**src/rtl/regfile_arbiter_if.sv**
```systemverilog
// regfile_arbiter_if
// Groups every bus signal of regfile_arbiter: the two write-back request
// ports (A = execute, B = load), the dual-operand read request/response
// port (R) and the register-file access port.
//   slave  : used by regfile_arbiter (takes requests, drives the RF)
//   master : used by whatever sits around it (requesters plus the RF)
interface regfile_arbiter_if;
    // execute-stage write-back (A)
    logic       a_wr_valid;
    logic       a_wr_ready;
    logic [1:0] a_wr_addr;
    logic [7:0] a_wr_data;
    // load-unit write-back (B)
    logic       b_wr_valid;
    logic       b_wr_ready;
    logic [1:0] b_wr_addr;
    logic [7:0] b_wr_data;
    // decode-stage read request (R)
    logic       rd_valid;
    logic       rd_ready;
    logic [1:0] rd_addr1;
    logic [1:0] rd_addr2;
    // buffered read response
    logic       rd_resp_valid;
    logic       rd_resp_ready;
    logic [7:0] rd_data1;
    logic [7:0] rd_data2;
    // register file access port
    logic       rf_wr_en;
    logic       rf_read_en;
    logic [1:0] rf_dest_1;
    logic [1:0] rf_dest_2;
    logic [7:0] rf_data;
    logic [7:0] rf_data_read_1;
    logic [7:0] rf_data_read_2;

    modport slave (
        input  a_wr_valid, a_wr_addr, a_wr_data,
        input  b_wr_valid, b_wr_addr, b_wr_data,
        input  rd_valid, rd_addr1, rd_addr2, rd_resp_ready,
        input  rf_data_read_1, rf_data_read_2,
        output a_wr_ready, b_wr_ready, rd_ready,
        output rd_resp_valid, rd_data1, rd_data2,
        output rf_wr_en, rf_read_en, rf_dest_1, rf_dest_2, rf_data
    );

    modport master (
        output a_wr_valid, a_wr_addr, a_wr_data,
        output b_wr_valid, b_wr_addr, b_wr_data,
        output rd_valid, rd_addr1, rd_addr2, rd_resp_ready,
        output rf_data_read_1, rf_data_read_2,
        input  a_wr_ready, b_wr_ready, rd_ready,
        input  rd_resp_valid, rd_data1, rd_data2,
        input  rf_wr_en, rf_read_en, rf_dest_1, rf_dest_2, rf_data
    );
endinterface

```
**src/rtl/regfile_arbiter.sv**
```systemverilog
// regfile_arbiter
// Shares the single access port of a 4 x 8-bit register file between two
// write-back requesters (A, B) and one dual-operand read requester (R).
// At most one requester is granted per cycle, round-robin in the circular
// order R -> A -> B, starting after the last granted requester. A read
// result appears on the RF outputs one cycle after the grant, is captured
// and then held in a valid/ready response register.
// Ports:
//   clk  - clock
//   rst  - asynchronous active-high reset
//   bus  - regfile_arbiter_if.slave (requests, response, RF port)
// Optional feature: define REGARB_RAW_GUARD_EN to block a read while any
// pending write targets one of its operand registers.
module regfile_arbiter (
    input  logic             clk,
    input  logic             rst,
    regfile_arbiter_if.slave bus
);
    // requester indices, in circular priority order
    localparam logic [1:0] REQ_R = 2'd0;
    localparam logic [1:0] REQ_A = 2'd1;
    localparam logic [1:0] REQ_B = 2'd2;

    typedef enum logic [1:0] {
        R_IDLE = 2'd0,
        R_WAIT = 2'd1,
        R_HOLD = 2'd2
    } rd_state_e;

    rd_state_e  r_state;
    rd_state_e  w_state_next;
    logic [1:0] r_last_grant;
    logic [7:0] r_rd_data1;
    logic [7:0] r_rd_data2;

    logic       w_raw_ok;
    logic [3:0] w_elig;        // bit 3 is padding so any 2-bit index is legal
    logic [1:0] w_cand [3];    // w_cand[k] = requester k+1 slots after last grant
    logic       w_gnt_any;
    logic [1:0] w_gnt_idx;

`ifdef REGARB_RAW_GUARD_EN
    // hold the read back while a pending write targets one of its operands
    always_comb begin
        w_raw_ok = 1'b1;
        if (bus.a_wr_valid &&
            (bus.a_wr_addr == bus.rd_addr1 || bus.a_wr_addr == bus.rd_addr2))
            w_raw_ok = 1'b0;
        if (bus.b_wr_valid &&
            (bus.b_wr_addr == bus.rd_addr1 || bus.b_wr_addr == bus.rd_addr2))
            w_raw_ok = 1'b0;
    end
`else
    assign w_raw_ok = 1'b1;
`endif

    // gating with rst keeps every combinational output at 0 during reset
    assign w_elig = {1'b0,
                     bus.b_wr_valid & ~rst,
                     bus.a_wr_valid & ~rst,
                     bus.rd_valid & (r_state == R_IDLE) & w_raw_ok & ~rst};

    genvar gi;
    generate
        for (gi = 0; gi < 3; gi++) begin : g_cand
            logic [2:0] w_sum;
            assign w_sum       = {1'b0, r_last_grant} + 3'(gi + 1);
            assign w_cand[gi]  = (w_sum >= 3'd3) ? 2'(w_sum - 3'd3) : w_sum[1:0];
        end
    endgenerate

    // scan from the farthest candidate to the nearest so the nearest wins
    always_comb begin
        w_gnt_any = 1'b0;
        w_gnt_idx = r_last_grant;
        for (int k = 2; k >= 0; k--) begin
            if (w_elig[w_cand[k]]) begin
                w_gnt_any = 1'b1;
                w_gnt_idx = w_cand[k];
            end
        end
    end

    // grant decode: readies and register-file port
    always_comb begin
        bus.a_wr_ready = 1'b0;
        bus.b_wr_ready = 1'b0;
        bus.rd_ready   = 1'b0;
        bus.rf_wr_en   = 1'b0;
        bus.rf_read_en = 1'b0;
        bus.rf_dest_1  = 2'd0;
        bus.rf_dest_2  = 2'd0;
        bus.rf_data    = 8'd0;
        if (w_gnt_any) begin
            case (w_gnt_idx)
                REQ_R: begin
                    bus.rd_ready   = 1'b1;
                    bus.rf_read_en = 1'b1;
                    bus.rf_dest_1  = bus.rd_addr1;
                    bus.rf_dest_2  = bus.rd_addr2;
                end
                REQ_A: begin
                    bus.a_wr_ready = 1'b1;
                    bus.rf_wr_en   = 1'b1;
                    bus.rf_dest_1  = bus.a_wr_addr;
                    bus.rf_data    = bus.a_wr_data;
                end
                REQ_B: begin
                    bus.b_wr_ready = 1'b1;
                    bus.rf_wr_en   = 1'b1;
                    bus.rf_dest_1  = bus.b_wr_addr;
                    bus.rf_data    = bus.b_wr_data;
                end
                default: ;
            endcase
        end
    end

    // last_grant starts at B so R has first priority out of reset
    always_ff @(posedge clk or posedge rst) begin
        if (rst)
            r_last_grant <= REQ_B;
        else if (w_gnt_any)
            r_last_grant <= w_gnt_idx;
    end

    // read FSM
    always_ff @(posedge clk or posedge rst) begin
        if (rst)
            r_state <= R_IDLE;
        else
            r_state <= w_state_next;
    end

    always_comb begin
        w_state_next = r_state;
        case (r_state)
            R_IDLE:  if (w_gnt_any && w_gnt_idx == REQ_R) w_state_next = R_WAIT;
            R_WAIT:  w_state_next = R_HOLD;
            R_HOLD:  if (bus.rd_resp_ready) w_state_next = R_IDLE;
            default: w_state_next = R_IDLE;
        endcase
    end

    // RF read outputs are valid only in the cycle after the read grant
    always_ff @(posedge clk or posedge rst) begin
        if (rst) begin
            r_rd_data1 <= 8'd0;
            r_rd_data2 <= 8'd0;
        end else if (r_state == R_WAIT) begin
            r_rd_data1 <= bus.rf_data_read_1;
            r_rd_data2 <= bus.rf_data_read_2;
        end
    end

    assign bus.rd_resp_valid = (r_state == R_HOLD);
    assign bus.rd_data1      = r_rd_data1;
    assign bus.rd_data2      = r_rd_data2;
endmodule
```
**src/flat_wrapper.sv**
```systemverilog
// flat-port wrapper written by rule: the top's interface ports become plain ports
module regfile_arbiter_flat 
  (clk, rst, bus_a_wr_valid, bus_a_wr_addr, bus_a_wr_data, bus_b_wr_valid, bus_b_wr_addr, bus_b_wr_data, bus_rd_valid, bus_rd_addr1, bus_rd_addr2, bus_rd_resp_ready, bus_rf_data_read_1, bus_rf_data_read_2, bus_a_wr_ready, bus_b_wr_ready, bus_rd_ready, bus_rd_resp_valid, bus_rd_data1, bus_rd_data2, bus_rf_wr_en, bus_rf_read_en, bus_rf_dest_1, bus_rf_dest_2, bus_rf_data);
  regfile_arbiter_if bus_i ();
  input  logic clk;
  input  logic rst;
  input wire logic [$bits(bus_i.a_wr_valid)-1:0] bus_a_wr_valid;
  input wire logic [$bits(bus_i.a_wr_addr)-1:0] bus_a_wr_addr;
  input wire logic [$bits(bus_i.a_wr_data)-1:0] bus_a_wr_data;
  input wire logic [$bits(bus_i.b_wr_valid)-1:0] bus_b_wr_valid;
  input wire logic [$bits(bus_i.b_wr_addr)-1:0] bus_b_wr_addr;
  input wire logic [$bits(bus_i.b_wr_data)-1:0] bus_b_wr_data;
  input wire logic [$bits(bus_i.rd_valid)-1:0] bus_rd_valid;
  input wire logic [$bits(bus_i.rd_addr1)-1:0] bus_rd_addr1;
  input wire logic [$bits(bus_i.rd_addr2)-1:0] bus_rd_addr2;
  input wire logic [$bits(bus_i.rd_resp_ready)-1:0] bus_rd_resp_ready;
  input wire logic [$bits(bus_i.rf_data_read_1)-1:0] bus_rf_data_read_1;
  input wire logic [$bits(bus_i.rf_data_read_2)-1:0] bus_rf_data_read_2;
  output wire logic [$bits(bus_i.a_wr_ready)-1:0] bus_a_wr_ready;
  output wire logic [$bits(bus_i.b_wr_ready)-1:0] bus_b_wr_ready;
  output wire logic [$bits(bus_i.rd_ready)-1:0] bus_rd_ready;
  output wire logic [$bits(bus_i.rd_resp_valid)-1:0] bus_rd_resp_valid;
  output wire logic [$bits(bus_i.rd_data1)-1:0] bus_rd_data1;
  output wire logic [$bits(bus_i.rd_data2)-1:0] bus_rd_data2;
  output wire logic [$bits(bus_i.rf_wr_en)-1:0] bus_rf_wr_en;
  output wire logic [$bits(bus_i.rf_read_en)-1:0] bus_rf_read_en;
  output wire logic [$bits(bus_i.rf_dest_1)-1:0] bus_rf_dest_1;
  output wire logic [$bits(bus_i.rf_dest_2)-1:0] bus_rf_dest_2;
  output wire logic [$bits(bus_i.rf_data)-1:0] bus_rf_data;
  assign bus_i.a_wr_valid = bus_a_wr_valid;
  assign bus_i.a_wr_addr = bus_a_wr_addr;
  assign bus_i.a_wr_data = bus_a_wr_data;
  assign bus_i.b_wr_valid = bus_b_wr_valid;
  assign bus_i.b_wr_addr = bus_b_wr_addr;
  assign bus_i.b_wr_data = bus_b_wr_data;
  assign bus_i.rd_valid = bus_rd_valid;
  assign bus_i.rd_addr1 = bus_rd_addr1;
  assign bus_i.rd_addr2 = bus_rd_addr2;
  assign bus_i.rd_resp_ready = bus_rd_resp_ready;
  assign bus_i.rf_data_read_1 = bus_rf_data_read_1;
  assign bus_i.rf_data_read_2 = bus_rf_data_read_2;
  assign bus_a_wr_ready = bus_i.a_wr_ready;
  assign bus_b_wr_ready = bus_i.b_wr_ready;
  assign bus_rd_ready = bus_i.rd_ready;
  assign bus_rd_resp_valid = bus_i.rd_resp_valid;
  assign bus_rd_data1 = bus_i.rd_data1;
  assign bus_rd_data2 = bus_i.rd_data2;
  assign bus_rf_wr_en = bus_i.rf_wr_en;
  assign bus_rf_read_en = bus_i.rf_read_en;
  assign bus_rf_dest_1 = bus_i.rf_dest_1;
  assign bus_rf_dest_2 = bus_i.rf_dest_2;
  assign bus_rf_data = bus_i.rf_data;
  regfile_arbiter u_core (.clk(clk), .rst(rst), .bus(bus_i));
endmodule
```
**config.mk**
```make
export PLATFORM = asap7
export DESIGN_NAME = regfile_arbiter_flat
export DESIGN_NICKNAME = d
export VERILOG_FILES = /design/src/rtl/regfile_arbiter_if.sv /design/src/rtl/regfile_arbiter.sv /design/src/flat_wrapper.sv
export SDC_FILE = /design/constraint.sdc
export NUM_CORES = 1
export LEC_CHECK = 0
export ABC_AREA = 1
export CORE_MARGIN = 1
export CORE_UTILIZATION = 57
export CORNER = BC
export DETAILED_ROUTE_END_ITERATION = 12
export DONT_BUFFER_PORTS = 1
export PLACE_DENSITY_LB_ADDON = 0.25
export SYNTH_ARGS = -nofsm -noshare
export SYNTH_HDL_FRONTEND = slang
export SYNTH_SLANG_ARGS = --single-unit
```
**constraint.sdc**
```tcl
# times in ps, capacitances in fF
create_clock -name clk -period 320 [get_ports clk]
set_input_delay 48 -clock clk [delete_from_list [all_inputs] [get_ports clk]]
set_output_delay 48 -clock clk [all_outputs]
set_load 10 [all_outputs]
```
Yosys cells after proc, flatten, opt, wreduce, memory -nomap -nowiden --
Index checks and enable logic that the tools add are counted. W data, S select, Z words.
Cells by class: mux-type cells 32, order comparisons 6, multipliers 0, reductions and logical operators 5, eq/ne operators 6, bitwise operators 5, $add $sub $neg 6, shift-type cells 0, divide/modulo/power cells 0
Operators with widths (count):
- $mux W2 | 11
- $pmux W8 S2 | 1
- $mux W1 | 14
- $pmux W2 S3 | 2
- $ge A3 B2 Y1 const B | 3
- $lt A2 B3 Y1 const B | 3
- $mux W8 | 1
- $add A2 B2 Y3 const B | 2
- $bmux W1 S2 | 3
- $sub A2 B2 Y2 const B | 3
- $and A1 B1 Y1 | 4
- $eq A2 B1 Y1 const B | 2
- $eq A2 B2 Y1 const B | 2
- $logic_not A2 Y1 | 2
- $ne A2 B2 Y1 const B | 2
- $add A2 B1 Y3 const B | 1
- $reduce_and A2 Y1 | 1
- $reduce_or A2 Y1 | 1
- $logic_and A1 B1 Y1 | 1
- $not A1 Y1 | 1
Word-level totals: latch bits 0, bits in writable memories 0, memory bits (read-only) 0, register bits 20, memories 0, input bits 46

Depth between registers and ports, before layout --
depth in word-level cells 12, gate-level depth with buffers 11, gate-level depth less buffers 10

Least setup slack after synthesis --
No wires, ideal clock.
kind register to output, from register u_core.r_last_grant[0], to output bus_rf_read_en, buffers on the path 2, data arrival time 239.6 ps, stages on the path, launching flop included 11, setup slack 32.4 ps, cells stage by stage DFFASRHQNx1 INVx3 NOR2x1 AND2x2 OA21x2 OAI21x1 BUFx3 NOR2x2 NAND2x2 INVx2 BUFx2
On the way: cells in the longest elaborated chain, start to end 11, elaborated cells between the ends (all ways) 27
Ends and longest elaborated chain:
- from (decl) | RTL line regfile_arbiter.sv:32 | logic [1:0] r_last_grant;
- from (signal assigned) | RTL line regfile_arbiter.sv:124 | r_last_grant <= w_gnt_idx;
- $add A2 B2 Y3 | RTL line regfile_arbiter.sv:67 | assign w_sum = {1'b0, r_last_grant} + 3'(gi + 1);
- $ge A3 B2 Y1 or $sub A2 B2 Y2 (tied branches) | RTL line regfile_arbiter.sv:68 | assign w_cand[gi] = (w_sum >= 3'd3) ? 2'(w_sum - 3'd3) : w_sum[1:0];
- $mux W2 | RTL line regfile_arbiter.sv:68
- $bmux W1 S2 | RTL line regfile_arbiter.sv:77 | if (w_elig[w_cand[k]]) begin
- $mux W1 (not written as such) | RTL line regfile_arbiter.sv:77
- $mux W2 (3 in a row) | RTL line regfile_arbiter.sv:77
- $logic_not A2 Y1
- $mux W1
- $mux W1 (*)
- to (decl) | RTL line flat_wrapper.sv:26 | output wire logic [$bits(bus_i.rf_read_en)-1:0] bus_rf_read_en;
Mark *: on every way between the ends. The rest lies on a longest branch, timed or not. The select of a mux whose other input is x is not followed.

Worst setup path after layout --
from register u_core.r_last_grant[1], to output bus_rf_data[7]
On the way: cells in the longest elaborated chain, start to end 11, elaborated cells between the ends (all ways) 28
Ends and longest elaborated chain:
- $add A2 B2 Y3 | RTL line regfile_arbiter.sv:67
- $ge A3 B2 Y1 or $sub A2 B2 Y2 (tied branches) | RTL line regfile_arbiter.sv:68
- $mux W2 | RTL line regfile_arbiter.sv:68
- $bmux W1 S2 | RTL line regfile_arbiter.sv:77
- $mux W1 (not written as such) | RTL line regfile_arbiter.sv:77
- $mux W2 (3 in a row) | RTL line regfile_arbiter.sv:77
- $eq A2 B2 Y1 or $eq A2 B1 Y1 (tied branches) | RTL line regfile_arbiter.sv:95 | case (w_gnt_idx)
- $pmux W8 S2 | RTL line regfile_arbiter.sv:95
- $mux W8 (*) | RTL line regfile_arbiter.sv:94 | if (w_gnt_any) begin
- to (decl) | RTL line flat_wrapper.sv:29 | output wire logic [$bits(bus_i.rf_data)-1:0] bus_rf_data;
Marked as above.

==> impl_metrics.json <==
{
  "ys_ff_latch": 20,
  "cts_tree": "built",
  "yosysSeqAreaShare_pct": 36.3,
  "die_h_um": 8.05,
  "r2r-end": "u_core.r_state[0]",
  "grt_pass1_vias": 1456,
  "n_fill_cell": 196,
  "layout_min_cycle_time_ps": 311,
  "clock_sinks": 20,
  "status": "complete, no violations",
  "tightest_slew_ps": 90.4,
  "synth_top_flop_cell": "DFFASRHQNx1",
  "ant_nets": 0,
  "yosysTopAreaCell": "DFFASRHQNx1",
  "netlist_area_sq_um": 20.9,
  "syn_avg_cell_area_sq_um": 0.119,
  "clkTransAtPathRegs_ps": 25,
  "crit_path_start": "u_core.r_last_grant[1]",
  "yosysUniqueCellTypes": 25,
  "crit_path_max_fanout": 9,
  "post-route-util_pct": 65.9,
  "r2r_slack_ps": 120,
  "grt_use_total_pct": 7.64,
  "core_area_sq_um": 35.6,
  "drt-pass1-iter-count": 3,
  "grt_pass1_wl_um": 648,
  "grt.overflow.total": 0,
  "cts_made_buffers": 3,
  "netlist.area_leader.share_pct": 36.3,
  "die_w_um": 8.05,
  "setup_viol": 0,
  "grt_max_degree": 23,
  "final.setup.tns_ps": 0,
  "diodes": 0,
  "cp-end-kind": "output pin",
  "viasPerCell": 5.86,
  "drive_above_1_share_pct": 16.5,
  "row_count": 22,
  "drv_slew": 0,
  "portBuffers": 0,
  "cts.htree.levels": 1,
  "critPathLaunchType": "flip-flop",
  "start_util_pct": 58.6,
  "post-route-period-util_pct": 97.1,
  "gp_congestion": 0.557,
  "arrival_ps": 263,
  "finClkSkew_ps": 2.73,
  "post-synth-top-count-cell": "INVx1",
  "drc": 0,
  "routedWlPerCell_um": 1.59,
  "rsz0062_at_grt": "true",
  "syn_inst": 176,
  "clock_path_buffers": 2,
  "hpwl_um": 320,
  "synth_common_cells": "INVx1 (46), DFFASRHQNx1 (20), AND3x1 (18)",
  "final_nets": 247,
  "max_freq_ghz": 3.22,
  "critPathKind": "flip-flop to output pin",
  "yosysWarnings": 1,
  "root_buffer": "BUFx2",
  "hold_viol_final": 0,
  "clock_latency_ps": 34,
  "async_flop_share_pct": 100,
  "syn_to_final_growth_pct": 12.4,
  "ys_top_cells_by_area": "DFFASRHQNx1 (36%), INVx1 (9.6%), AND3x1 (7.5%)",
  "worstRegToRegCells": 10,
  "required_ps": 272,
  "ctsHoldBuffers": 0,
  "drt_wl_total_um": 387,
  "slew_headroom_pct": 71.7,
  "drt-initial-drc-count": 20,
  "dr_total_vias": 1430,
  "die_area_sq_um": 64.8,
  "max_cap_violations": 0,
  "min_path_type": "input pin to async pin",
  "pin_count": 80,
  "reg2reg_from": "u_core.r_last_grant[1]"
}
==> layout make-up <==
type	instances	area (sq um)	share of cell area, %
multi-input cells	94	10.1	43.0
clock buffers	3	0.219	0.932
well taps	44	1.28	5.47
repair buffers	8	0.816	3.48
flip-flops and latches	20	7.58	32.3
clock inverters	1	0.0729	0.311
tie cells	20	0.875	3.73
inverters	54	2.52	10.7
==> flip-flops by register name, summed over array words and instances (netlist names) <==
register             flops
u_core.r_last_grant      2
u_core.r_state           2
u_core.bus.rd_data2      8
u_core.bus.rd_data1      8
==> stage by stage <==
step                cell area, sq um  std cells  hold slack [ps]  setup WS, ps
finish                          23.5        244             5.21          9.36
global route                    23.5        244             3.48         -2.00
CTS                             23.1        241             4.92          2.79
detailed placement              22.5        234             44.4          25.3
global placement                22.5        234             44.5          31.0
floorplan                       21.7        195             45.1          32.4
==> kinds of logic after synthesis <==
family | share of synthesized area, %
buf+inv | 15.1
simple gates | 27.4
compound gates | 20.2
flops | 36.3
xor+xnor | 0.768
other cells | 0.209
==> cells in the final DEF, fill, tap and decap left out, types with 5 or more instances in the layout <==
| cell | instances |
|---|---|
| INVx2 | 5 |
| OAI21x1 | 6 |
| OAI22x1 | 8 |
| NAND2x2 | 5 |
| BUFx3 | 6 |
| DFFASRHQNx1 | 20 |
| AND3x1 | 18 |
| NOR2x1 | 15 |
| TIEHIx1 | 20 |
| INVx1 | 46 |
| NOR3x1 | 5 |
| AO21x1 | 17 |
| NAND2x1 | 6 |
==> what timing repair did <==
| item | in CTS | in global routing |
|---|---|---|
| gates resized for setup | 0 | 1 |
| setup buffers | 3 | 3 |
| pin swaps | 0 | 5 |
| setup endpoints to repair | 16 | 15 |
==> worst max-delay path, stage by stage, from the launching register on <==
cell and delay, ps:
DFFASRHQNx1 45, BUFx6f 18, BUFx3 15, XOR2x2 26
NOR2x1 9, NOR2x1 10, AOI21x1 9, OAI21x1 24
NAND2x2 25, OAI22x1 43
==> layer usage <==
layer | wire, um | part of all wire, % | GRT usage, %
M2 | 124 | 32 | 14.7
M3 | 159 | 41 | 13.3
M5 | 27 | 7.0 | 3.90
M6 | 0 | 0 | 0
M4 | 75 | 19 | 6.36
M7 | 0 | 0 | 0
==> worst max-delay path by stage <==
stage | to | slack [ps] | cells after the start
after floorplan | bus_rf_read_en | 32 | 10
after global placement | bus_rf_read_en | 31 | 7
after detailed placement | bus_rf_read_en | 25 | 7
after CTS | bus_rf_read_en | 3 | 8
after global routing | bus_rf_data[7] | -2 | 9
final | bus_rf_data[7] | 9 | 9
Power is not shown: default switching activity piles up to over one toggle a cycle in this logic, so the estimate is an artifact.
